==> src/rtl/vram_pkg.sv <==
// Shared definitions for the VRAM arbiter slice: default geometry,
// default read latency, clear-engine state encoding and the read tag record.
package vram_pkg;

    // 64x32 one-bit-per-pixel display packed 8 pixels per byte
    localparam int DEFAULT_ADDR_W       = 8;
    localparam int VRAM_DEPTH           = 1 << DEFAULT_ADDR_W;
    localparam int DEFAULT_READ_LATENCY = 2;

    typedef enum logic [1:0] {
        CLR_IDLE  = 2'd0,
        CLR_CLEAR = 2'd1,
        CLR_DONE  = 2'd2
    } clear_state_t;

    // One pipeline stage of in-flight read ownership; at most one bit is set
    typedef struct packed {
        logic hdmi;
        logic cpu;
    } read_tag_t;

endpackage

==> src/rtl/vram_read_tracker.sv <==
// Follows each issued VRAM read through a READ_LATENCY-deep tag pipeline and
// steers the returning byte to the HDMI or CPU side. Each side's data output
// keeps its last returned byte while its valid is low.
module vram_read_tracker
    import vram_pkg::*;
#(
    parameter int READ_LATENCY = DEFAULT_READ_LATENCY
) (
    input  logic       clk,
    input  logic       rst,
    input  logic       hdmi_issue,
    input  logic       cpu_issue,
    input  logic [7:0] rdata,
    output logic [7:0] hdmi_data,
    output logic       hdmi_valid,
    output logic [7:0] cpu_data,
    output logic       cpu_valid
);

    read_tag_t  tags [READ_LATENCY];
    read_tag_t  new_tag;
    read_tag_t  ret_tag;
    logic [7:0] hdmi_hold;
    logic [7:0] cpu_hold;

    // HDMI wins the port, so a CPU tag is never recorded alongside an HDMI tag
    assign new_tag.hdmi = hdmi_issue;
    assign new_tag.cpu  = cpu_issue && !hdmi_issue;
    assign ret_tag      = tags[READ_LATENCY-1];

    // Shift the ownership tags one stage per cycle; reset drops all in-flight reads
    always_ff @(posedge clk) begin
        if (rst) begin
            for (int i = 0; i < READ_LATENCY; i++) begin
                tags[i] <= '0;
            end
        end else begin
            tags[0] <= new_tag;
            for (int i = 1; i < READ_LATENCY; i++) begin
                tags[i] <= tags[i-1];
            end
        end
    end

    // Remember the last byte delivered to each side so it can be held afterwards
    always_ff @(posedge clk) begin
        if (rst) begin
            hdmi_hold <= 8'h00;
            cpu_hold  <= 8'h00;
        end else begin
            if (ret_tag.hdmi) begin
                hdmi_hold <= rdata;
            end
            if (ret_tag.cpu) begin
                cpu_hold <= rdata;
            end
        end
    end

    assign hdmi_valid = ret_tag.hdmi;
    assign cpu_valid  = ret_tag.cpu;
    assign hdmi_data  = ret_tag.hdmi ? rdata : hdmi_hold;
    assign cpu_data   = ret_tag.cpu  ? rdata : cpu_hold;

endmodule

==> src/rtl/vram_arbiter.sv <==
// Single-port VRAM arbiter: HDMI scan-out reads, an optional screen-clear
// engine and CPU reads/writes share one port under fixed priority
// HDMI > clear > CPU. HDMI is never stalled; the CPU is back-pressured.
// Build option: define VRAM_ARBITER_CLEAR_EN to include the clear engine;
// without it clear_start_in is ignored and clear_busy/done stay low.
module vram_arbiter
    import vram_pkg::*;
#(
    parameter int ADDR_W       = DEFAULT_ADDR_W,
    parameter int READ_LATENCY = DEFAULT_READ_LATENCY
) (
    input  logic              clk_in,
    input  logic              rst_in,

    input  logic              hdmi_req_in,
    input  logic [15:0]       hdmi_addr_in,
    output logic [7:0]        hdmi_data_out,
    output logic              hdmi_valid_out,

    input  logic              cpu_valid_in,
    input  logic              cpu_we_in,
    input  logic [ADDR_W-1:0] cpu_addr_in,
    input  logic [7:0]        cpu_wdata_in,
    output logic              cpu_ready_out,
    output logic [7:0]        cpu_rdata_out,
    output logic              cpu_rvalid_out,

    input  logic              clear_start_in,
    output logic              clear_busy_out,
    output logic              clear_done_out,

    output logic [ADDR_W-1:0] vram_addr_out,
    output logic              vram_we_out,
    output logic [7:0]        vram_wdata_out,
    input  logic [7:0]        vram_rdata_in
);

    logic [ADDR_W-1:0] hdmi_addr;
    logic              unused_hdmi_addr;
    logic              clear_grant;
    logic              clear_busy;
    logic              clear_done;
    logic [ADDR_W-1:0] clear_addr;
    logic              cpu_ready;
    logic              cpu_fire;
    logic              cpu_read_issue;

    // Only the low ADDR_W bits of the HDMI address select a byte
    assign hdmi_addr        = hdmi_addr_in[ADDR_W-1:0];
    assign unused_hdmi_addr = ^hdmi_addr_in;

`ifdef VRAM_ARBITER_CLEAR_EN

    clear_state_t      state;
    clear_state_t      state_next;
    logic [ADDR_W:0]   count;
    logic [ADDR_W:0]   count_next;
    logic [ADDR_W:0]   count_inc;

    // The extra counter bit flags completion so the last address never wraps to 0
    assign count_inc  = count + 1'b1;
    assign clear_addr = count[ADDR_W-1:0];

    // Clear engine state and address counter
    always_ff @(posedge clk_in) begin
        if (rst_in) begin
            state <= CLR_IDLE;
            count <= '0;
        end else begin
            state <= state_next;
            count <= count_next;
        end
    end

    // Clear sequencing: write zeros whenever HDMI leaves the port free, then pulse done
    always_comb begin
        state_next  = state;
        count_next  = count;
        clear_grant = 1'b0;
        clear_busy  = 1'b0;
        clear_done  = 1'b0;
        case (state)
            CLR_IDLE: begin
                if (clear_start_in) begin
                    state_next = CLR_CLEAR;
                    count_next = '0;
                end
            end
            CLR_CLEAR: begin
                clear_busy = 1'b1;
                if (!hdmi_req_in) begin
                    clear_grant = 1'b1;
                    count_next  = count_inc;
                    if (count_inc[ADDR_W]) begin
                        state_next = CLR_DONE;
                    end
                end
            end
            CLR_DONE: begin
                clear_busy = 1'b1;
                clear_done = 1'b1;
                state_next = CLR_IDLE;
            end
            default: begin
                state_next = CLR_IDLE;
            end
        endcase
    end

`else

    logic unused_clear_start;

    assign unused_clear_start = clear_start_in;
    assign clear_grant        = 1'b0;
    assign clear_busy         = 1'b0;
    assign clear_done         = 1'b0;
    assign clear_addr         = '0;

`endif

    // The CPU may only proceed when neither HDMI nor an active clear owns the port
    assign cpu_ready      = !hdmi_req_in && !clear_busy;
    assign cpu_fire       = cpu_valid_in && cpu_ready;
    assign cpu_read_issue = cpu_fire && !cpu_we_in;

    assign cpu_ready_out  = cpu_ready;
    assign clear_busy_out = clear_busy;
    assign clear_done_out = clear_done;

    // Steer the VRAM port from the winning requester; an idle port reads address 0
    always_comb begin
        vram_addr_out  = '0;
        vram_we_out    = 1'b0;
        vram_wdata_out = 8'h00;
        if (hdmi_req_in) begin
            vram_addr_out = hdmi_addr;
        end else if (clear_grant) begin
            vram_addr_out  = clear_addr;
            vram_we_out    = 1'b1;
            vram_wdata_out = 8'h00;
        end else if (cpu_fire) begin
            vram_addr_out  = cpu_addr_in;
            vram_we_out    = cpu_we_in;
            vram_wdata_out = cpu_wdata_in;
        end
    end

    vram_read_tracker #(
        .READ_LATENCY (READ_LATENCY)
    ) u_tracker (
        .clk        (clk_in),
        .rst        (rst_in),
        .hdmi_issue (hdmi_req_in),
        .cpu_issue  (cpu_read_issue),
        .rdata      (vram_rdata_in),
        .hdmi_data  (hdmi_data_out),
        .hdmi_valid (hdmi_valid_out),
        .cpu_data   (cpu_rdata_out),
        .cpu_valid  (cpu_rvalid_out)
    );

endmodule

==> config.mk <==
export PLATFORM = ihp-sg13g2
export DESIGN_NAME = vram_arbiter
export DESIGN_NICKNAME = d
export VERILOG_FILES = /design/src/rtl/vram_pkg.sv /design/src/rtl/vram_read_tracker.sv /design/src/rtl/vram_arbiter.sv
export SDC_FILE = /design/constraint.sdc
export NUM_CORES = 1
export LEC_CHECK = 0
export BUFFER_PORTS_ARGS = -buffer_cell sg13g2_buf_4
export CORE_ASPECT_RATIO = 1.75
export CORE_MARGIN = 25
export CORE_UTILIZATION = 25
export CTS_CLUSTER_SIZE = 5
export DETAILED_ROUTE_END_ITERATION = 10
export GPL_TIMING_DRIVEN = 0
export PLACE_DENSITY = 0.62
export REMOVE_ABC_BUFFERS = 1
export SYNTH_ARGS = -nofsm -noshare
export SYNTH_HDL_FRONTEND = slang
export SYNTH_SLANG_ARGS = --single-unit
==> constraint.sdc <==
create_clock -name clk_in -period 1.7 [get_ports clk_in]
set_input_delay 0.085 -clock clk_in [delete_from_list [all_inputs] [get_ports clk_in]]
set_output_delay 0.085 -clock clk_in [all_outputs]
set_load 0.05 [all_outputs]
==> ihp-sg13g2_excerpts/config.mk <==
# From ihp-sg13g2/config.mk (excerpt)
# The design's config.mk overrides what is set with ?=.
export DONT_USE_CELLS += \
sg13g2_lgcp_1 \
sg13g2_sighold \
sg13g2_slgcp_1 \
sg13g2_dfrbp_2
export MIN_ROUTING_LAYER    ?= Metal2
export MAX_ROUTING_LAYER    ?= Metal5
==> ihp-sg13g2_excerpts/tech.lef <==
# From ihp-sg13g2/lef/sg13g2_tech.lef (excerpt)
LAYER Metal1
  TYPE ROUTING ;
  DIRECTION HORIZONTAL ;
  PITCH 0.42 ;
  WIDTH 0.16 ;
END Metal1
LAYER Metal2
  TYPE ROUTING ;
  DIRECTION VERTICAL ;
  PITCH 0.48 ;
  WIDTH 0.20 ;
END Metal2
LAYER Metal3
  TYPE ROUTING ;
  DIRECTION HORIZONTAL ;
  PITCH 0.42 ;
  WIDTH 0.20 ;
END Metal3
LAYER Metal4
  TYPE ROUTING ;
  DIRECTION VERTICAL ;
  PITCH 0.48 ;
  WIDTH 0.20 ;
END Metal4
LAYER Metal5
  TYPE ROUTING ;
  DIRECTION HORIZONTAL ;
  PITCH 0.42 ;
  WIDTH 0.20 ;
END Metal5
# From ihp-sg13g2/lef/sg13g2_stdcell.lef (excerpt)
SITE CoreSite
  CLASS CORE ;
  SIZE 0.48 BY 3.78 ;
END CoreSite
==> ihp-sg13g2_excerpts/setRC.tcl <==
# From ihp-sg13g2/setRC.tcl (excerpt)
# Resistance in kohm and capacitance in pF, per um of wire. Final timing uses extracted values instead.
set_layer_rc -layer Metal2 -resistance 2.53519E-03 -capacitance 1.69121E-04
set_layer_rc -layer Metal3 -resistance 1.54329E-03 -capacitance 1.82832E-04
set_layer_rc -layer Metal4 -resistance 6.31424E-04 -capacitance 1.66454E-04
set_layer_rc -layer Metal5 -resistance 6.84051E-04 -capacitance 8.57431E-05
set_wire_rc -signal -resistance 2.07259E-03 -capacitance 1.73072E-04
set_wire_rc -clock -resistance 2.48603E-03 -capacitance 1.44812E-04
==> ihp-sg13g2_excerpts/cells.lib <==
/* Excerpt of the cell library that the flow read, with its values unchanged. Cells: for some kinds
   of gate, the type with the most instances after synthesis. Some cells of the worst setup path
   after layout are included. Delay tables are given for some arcs of that path, cut to the rows and
   columns near its slews and loads. Of an arc's conditions, only those that set its delay on the
   path are kept. The other tables are samples, cut to their first index points. Everything else is
   left out. */
/* ihp-sg13g2/lib/sg13g2_stdcell_typ_1p20V_25C.lib */
library (sg13g2_stdcell_typ_1p20V_25C) {
  delay_model : table_lookup;
  capacitive_load_unit (1,pf);
  leakage_power_unit : "1pW";
  time_unit : "1ns";
  voltage_unit : "1V";
  nom_temperature : 25;
  nom_voltage : 1.2;
  operating_conditions (sg13g2_stdcell_typ_1p20V_25C) {
    process : 1;
    temperature : 25;
    voltage : 1.2;
  }
  power_lut_template (POWER_7x7ds1) {
    variable_1 : input_transition_time;
    variable_2 : total_output_net_capacitance;
  }
  lu_table_template (TIMING_DELAY_7x7ds1) {
    variable_1 : input_net_transition;
    variable_2 : total_output_net_capacitance;
  }
  power_lut_template (passive_POWER_7x1ds1) {
    variable_1 : input_transition_time;
  }
  cell (sg13g2_and2_1) {
    area : 9.072;
    cell_leakage_power : 137.61;
    pin (X) {
      direction : "output";
      function : "(A*B)";
    }
    pin (A) {
      direction : "input";
      capacitance : 0.00254256;
    }
    pin (B) {
      direction : "input";
      capacitance : 0.00253612;
    }
  }
  cell (sg13g2_buf_1) {
    area : 7.2576;
    pin (X) {
      direction : "output";
      function : "A";
      timing () {
        related_pin : "A";
        timing_sense : positive_unate;
        timing_type : combinational;
        cell_rise (TIMING_DELAY_7x7ds1) {
          index_1 ("0.0186, 0.0966");
          index_2 ("0.039, 0.0648");
          values ( \
            "0.158891, 0.230819", \
            "0.192875, 0.26469" \
          );
        }
      }
    }
    pin (A) {
      direction : "input";
      capacitance : 0.00226339;
    }
  }
  cell (sg13g2_buf_4) {
    area : 14.5152;
    pin (X) {
      direction : "output";
      function : "A";
      timing () {
        related_pin : "A";
        timing_sense : positive_unate;
        timing_type : combinational;
        cell_fall (TIMING_DELAY_7x7ds1) {
          index_1 ("0.0186, 0.0966, 0.174");
          index_2 ("0.001, 0.0936, 0.156");
          values ( \
            "0.0624446, 0.126646, 0.162059", \
            "0.0998451, 0.165055, 0.200625", \
            "0.124525, 0.191821, 0.227359" \
          );
        }
      }
    }
    pin (A) {
      direction : "input";
      capacitance : 0.00370215;
    }
  }
  cell (sg13g2_dfrbpq_1) {
    area : 48.9888;
    cell_leakage_power : 510.516;
    pin (Q) {
      direction : "output";
      function : "IQ";
      timing () {
        related_pin : "CLK";
        timing_sense : non_unate;
        timing_type : rising_edge;
        cell_rise (TIMING_DELAY_7x7ds1) {
          index_1 ("0.0186, 0.0966");
          index_2 ("0.001, 0.0234");
          values ( \
            "0.156312, 0.221556", \
            "0.193883, 0.259702" \
          );
        }
      }
    }
    pin (CLK) {
      direction : "input";
      capacitance : 0.00276968;
      internal_power () {
        rise_power (passive_POWER_7x1ds1) {
          index_1 ("0.0186, 0.0966");
          values ( \
            "0.0110468, 0.0106605" \
          );
        }
      }
    }
    pin (D) {
      direction : "input";
      capacitance : 0.00141962;
    }
    pin (RESET_B) {
      direction : "input";
      capacitance : 0.00508666;
    }
    ff (IQ,IQN) {
      clear : "RESET_B'";
      clocked_on : "CLK";
      next_state : "D";
    }
  }
  cell (sg13g2_inv_1) {
    area : 5.4432;
    cell_leakage_power : 63.0032;
    pin (Y) {
      direction : "output";
      function : "!(A)";
    }
    pin (A) {
      direction : "input";
      capacitance : 0.00286745;
    }
  }
  cell (sg13g2_mux2_2) {
    area : 19.9584;
    cell_leakage_power : 309.292;
    pin (X) {
      direction : "output";
      function : "(!S*A0)+(S*A1)";
      timing () {
        related_pin : "S";
        timing_sense : negative_unate;
        timing_type : combinational;
        when : "(A0 * !A1)";
        cell_fall (TIMING_DELAY_7x7ds1) {
          index_1 ("0.0966, 0.174, 0.3294");
          index_2 ("0.001, 0.0468");
          values ( \
            "0.193317, 0.272163", \
            "0.214624, 0.293276", \
            "0.245266, 0.323874" \
          );
        }
      }
      internal_power () {
        related_pin : "S";
        rise_power (POWER_7x7ds1) {
          index_1 ("0.0186, 0.0966, 0.174");
          index_2 ("0.001, 0.0468, 0.078");
          values ( \
            "0.0128324, 0.0136033, 0.013689", \
            "0.0127998, 0.0135162, 0.0135831", \
            "0.0128585, 0.0133561, 0.013465" \
          );
        }
      }
    }
    pin (A0) {
      direction : "input";
      capacitance : 0.00277208;
    }
    pin (A1) {
      direction : "input";
      capacitance : 0.00287527;
    }
    pin (S) {
      direction : "input";
      capacitance : 0.00504218;
    }
  }
  cell (sg13g2_nor2b_1) {
    area : 9.072;
    cell_leakage_power : 130.258;
    pin (Y) {
      direction : "output";
      function : "!(A+!B_N)";
    }
    pin (A) {
      direction : "input";
      capacitance : 0.00292348;
    }
    pin (B_N) {
      direction : "input";
      capacitance : 0.00226593;
    }
  }
}
== Word-level counts from Yosys, hierarchy flattened ==
Memory sizes are Yosys's and may differ from the RTL's.
Index checks and enable logic that the tools add are counted.

* Eq/ne operators: 0
* Div/mod/pow operators: 0
* Reductions and logical operators: 5
* Bitwise operators: 2
* Mux-type cells: 13
* Multiply operators: 0
* $add $sub $neg: 0
* Shift-type cells: 0
* Magnitude comparators: 0

{| class="wikitable"
|+ Operator list
! operator !! number
|-
| $mux W8 || 6
|-
| $mux W1 || 5
|-
| $mux W2 || 2
|-
| $logic_and A1 B1 Y1 || 3
|-
| $logic_not A1 Y1 || 2
|-
| $or A1 B1 Y1 || 2
|}

* Bits in registers: 16
* Bits in latches: 0
* Memory bits (read-only): 0
* Memories: 1
* Memory bits (writable): 4
* Output and inout port bits: 38

{| class="wikitable"
|+ Memories
! name !! words !! width !! read ports !! clocked after memory_dff !! wr ports !! RTL line !! source
|-
| u_tracker.tags || 2 || 2 || 2 || 0 || 2 || vram_read_tracker.sv:20 || <nowiki>read_tag_t tags [READ_LATENCY];</nowiki>
|}

== Longest topological paths before layout ==
* Depth after elaboration: 5
* Mapped depth: 3

== Hierarchy ==
Synthesis repeated with hierarchy kept, for this count alone.

* Cells, all modules: 103
* Area total of the unflattened synthesis: 1972.3 um^2

{| class="wikitable"
|+ By module, submodules not included
! module !! area an instance (um^2) !! instances !! cells an instance
|-
| vram_read_tracker || 1598.5 || 1 || 62
|-
| vram_arbiter || 373.8 || 1 || 41
|}

== Least setup slack after synthesis ==
OpenSTA, ideal clock, no wires.

* Kind: register to register
* Start: memory u_tracker.tags[0][2] (netlist name)
* End: register u_tracker.cpu_hold[0]
* Setup slack: 0.743 ns
* Period minus slack after synthesis: 0.957 ns
* Data required time: 1.578 ns
* Arrival: 0.835 ns
* Stages on the path, launching flop included: 4
* Cell sequence: dfrbpq_1 buf_16 mux2_2 nor2b_1

{| class="wikitable"
|+ RTL lines
! element !! RTL line !! source
|-
| start: declaration || vram_read_tracker.sv:20 ||
|-
| end signal: assignment || vram_read_tracker.sv:55 || <nowiki>cpu_hold <= rdata;</nowiki>
|-
| end: declaration || vram_read_tracker.sv:24 || <nowiki>logic [7:0] cpu_hold;</nowiki>
|}

== The excerpt's cells in the synthesized netlist ==
{| class="wikitable"
|+ Instances and area
! cell type !! number !! total area (um^2)
|-
| dfrbpq_1 || 20 || 979.8
|-
| nor2b_1 || 18 || 163.3
|-
| mux2_2 || 16 || 319.3
|-
| and2_1 || 9 || 81.6
|-
| inv_1 || 9 || 49.0
|-
| buf_1 || 4 || 29.0
|-
| other types (11) || 26 || 306.6
|-
| all cells || 102 || 1928.7
|}

== Worst setup path after layout, arc by arc ==
With extracted wires. A load is pins plus wire; the timer also models wire resistance, so a delay can differ from the table's value at that load.

* Kind: register to output
* Clock arrival at the launching flip-flop: 0.1826 ns

{| class="wikitable"
|+ Arc by arc
! cell type !! pins !! transitions !! wire delay to the input (ns) !! slew at the input (ns) !! load capacitance (pF) !! arc delay (ns)
|-
| dfrbpq_1 || CLK to Q || rise to rise || 0.0000 || 0.0393 || 0.0140 || 0.2042
|-
| buf_1 || A to X || rise to rise || 0.0003 || 0.0656 || 0.0593 || 0.2354
|-
| mux2_2 || S to X || rise to fall || 0.0008 || 0.2456 || 0.0089 || 0.2423
|-
| buf_4 || A to X || fall to fall || 0.0001 || 0.0443 || 0.0564 || 0.1126
|}

* Arrival: 0.9794 ns
* Data required time: 1.6150 ns
* Setup slack: 0.6356 ns

==> flow_summary_export.csv <==
group,metric,value,unit
finish,regArea,980,um2
cts,cts.htree.levels,2,
timing,holdWs,0.0314,ns
timing,grt_setup_unrepaired,"no",
timing,setup_ws,0.636,ns
timing,fin_crit,1.06,ns
setup_path,crit_path_end_kind,"output port",
setup_path,crit_path_cell_trace,"buf_1 -> mux2_2 -> buf_4",
logic_synthesis,synthCells,102,
finish,drive_gt1_share,47.2,%
min_path,hold_path_class,"in -> reg",
die,num_io_pins,84,
setup_path,startpoint_type,"flip-flop",
finish,num-fill-cells,485,
timing,fin_skew,0.00284,ns
route,drt-wirelength-per-cell,26.8,um
setup_path,cp_max_fo,8,
setup_path,arrival,0.98,ns
route,drc,0,
route,drt_iter0_drc,28,
timing,slew_violations,0,
timing,slew-limit-headroom,90.1,%
timing,setup_viol,0,
grt,antenna_found_initial,0,
setup_path,criticalPathCategory,"reg -> out",
power_and_ir_drop,power_density,349,nW/um2
timing,finalHoldViolations,0,
place,hpwl,4680,um
route,viasPerCell,4.41,
route,dr.pass1.iters,4,
cts,ctsHoldBuffers,0,
run,cap_violations,0,
setup_path,cpPeakStageDelay,0.24,ns
finish,postLayoutCoreUtil,41.5,%
logic_synthesis,yosys_warnings,1,
grt,grt_pass1_vias,1005,
finish,num_antenna_cells,0,
timing,max_freq,939,MHz
cts,cts_made_buffers,5,
place,io_buffers,72,
die,die_w,116,um
die,initial_core_util,25.9,%
route,ant_nets,0,
status,status,"complete, no violations",
grt,track_usage,3.94,%
route,wl_metal2,2860,um
place,routabilityCongestion,0.562,
power_and_ir_drop,p_leak,293,nW
grt,overflow,0,
logic_synthesis,synth.top_cell.area_share,50.8,%
setup_path,critPathSlowestCell,"buf_1",
cts,cts_tree,"done",
setup_path,cp_data_required_time,1.62,ns
cts,clkTransAtPathRegs,0.04,ns
logic_synthesis,synth.distinct_cells,17,
timing,drv_fanout,0,
timing,tightest_slew,0.248,ns
finish,final_nets,247,
grt,grt_pass1_wl,7890,um
die,dieHeight,166,um
cts,postCtsSetupBuffers,0,
power_and_ir_drop,irDropWorstVdd,1500,uV
route,vias,878,
cts,cts_resized,0,
cts,cts.sinks,20,
route,wl_metal3,2440,um
cts,cts_buffer_depth,2,
power_and_ir_drop,power,0.00108,W
place,dp_slack,0.729,ns
route,wl_metal4,41,um
logic_synthesis,syn_area,1930,um2
logic_synthesis,ys_top_cells_by_area,"dfrbpq_1, mux2_2, nor2b_1, buf_16, and2_1",
die,die_area,19300,um2
timing,tns,0,ns
logic_synthesis,ys_seq_area_share,50.8,%
grt,grt_start_max_net_pins,9,
route,routed_wl,5340,um
cts,insertion_delay,0.18,ns
die,rows,30,
die,core-area,7460,um2
die,taps,0,
timing,finalCritPeriodShare,62.6,%
finish,multi_input_area,733,um2
logic_synthesis,ys_ff_latch,20,
cts,root_buffer,"buf_4",
setup_path,critPathTopFamily,"buffers and inverters",
setup_path,crit_buf_inv,2,
finish,syn2layout_area_growth,60.6,%
logic_synthesis,avgSynthCellArea,18.9,um2
logic_synthesis,synth_top_area_cell,"dfrbpq_1",
[sequential cells by signal (all words and copies together), names as in the netlist]
signal               flops
u_tracker.cpu_hold       8
u_tracker.tags           4
u_tracker.hdmi_hold      8
[power by group]
| part | switching (W) | total [W] | internal [W] |
|---|---|---|---|
| combinational | 0.000117 | 0.000219 | 0.000102 |
| sequential | 0.00000190 | 0.000651 | 0.000649 |
| clock | 0.000101 | 0.000210 | 0.000108 |
| total | 0.000221 | 0.00108 | 0.000859 |
[kinds of logic (layout without fill, tap and decap cells)]
group                  Yosys count  in the layout  share of synthesized area (%)
flip-flops                      20             20                           50.8
buffers and inverters           17             94                           10.4
other                            2             22                          0.753
AO/OA/AOI/OAI                    8              8                           3.76
AND/OR/NAND/NOR                 39             39                           17.7
multiplexers                    16             16                           16.6
[stage by stage]
| step | std cells | instance area, um2 |
|---|---|---|
| 3_3_place_gp | 186 | 2970 |
| 4_1_cts | 199 | 3100 |
| 3_5_place_dp | 194 | 3020 |
| 6_report | 199 | 3100 |
| 2_1_floorplan | 114 | 1920 |
| 5_1_grt | 199 | 3100 |
[path summary, 6_finish.rpt]
path	start	endpoint	slack, ns	cells past startpoint
worst max-delay path	u_tracker.tags[0][3]$_SDFF_PP0_	hdmi_data_out[2]	0.64	3
worst min-delay path	cpu_we_in	u_tracker.tags[0][0]$_SDFF_PP0_	0.03	2
worst max register to register	u_tracker.tags[0][3]$_SDFF_PP0_	u_tracker.hdmi_hold[3]$_SDFF_PP0_	0.83	3
worst min register to register	u_tracker.tags[0][0]$_SDFF_PP0_	u_tracker.tags[0][2]$_SDFF_PP0_	0.26	1
[cell usage after synthesis]
cell / number
and2_1: 9
buf_1: 4
buf_16: 2
buf_2: 1
buf_8: 1
dfrbpq_1: 20
inv_1: 9
mux2_2: 16
nand2_1: 8
nand2b_1: 1
nor2_1: 1
nor2b_1: 18
nor2b_2: 1
nor3_1: 1
o21ai_1: 8
tiehi: 1
tielo: 1
[metal layers]
layer | share of wire (%) | vias to the layer above | GRT usage, %
Metal2 | 54 | 366 | 9.60
Metal5 | 0 | - | 0
Metal4 | 0.77 | 0 | 0
Metal3 | 46 | 4 | 6.47
Metal1 | - | 508 | -
[final cells by class]
cell class	count	area share, %
Clock buffer	5	2.34
Inverter	9	1.58
Sequential cell	20	31.6
Timing Repair Buffer	80	35.6
Multi-Input combinational cell	63	23.7
Tie cell	22	5.16
[layout by cell type, fill, tap and decap left out, drive strengths merged]
cell type,count
and2,9
nor3,1
tielo,2
nand2b,1
buf,85
inv,9
nor2b,19
nor2,1
dfrbpq,20
tiehi,20
nand2,8
mux2,16
o21ai,8
Note: power is estimated with default switching activity, not from simulation.
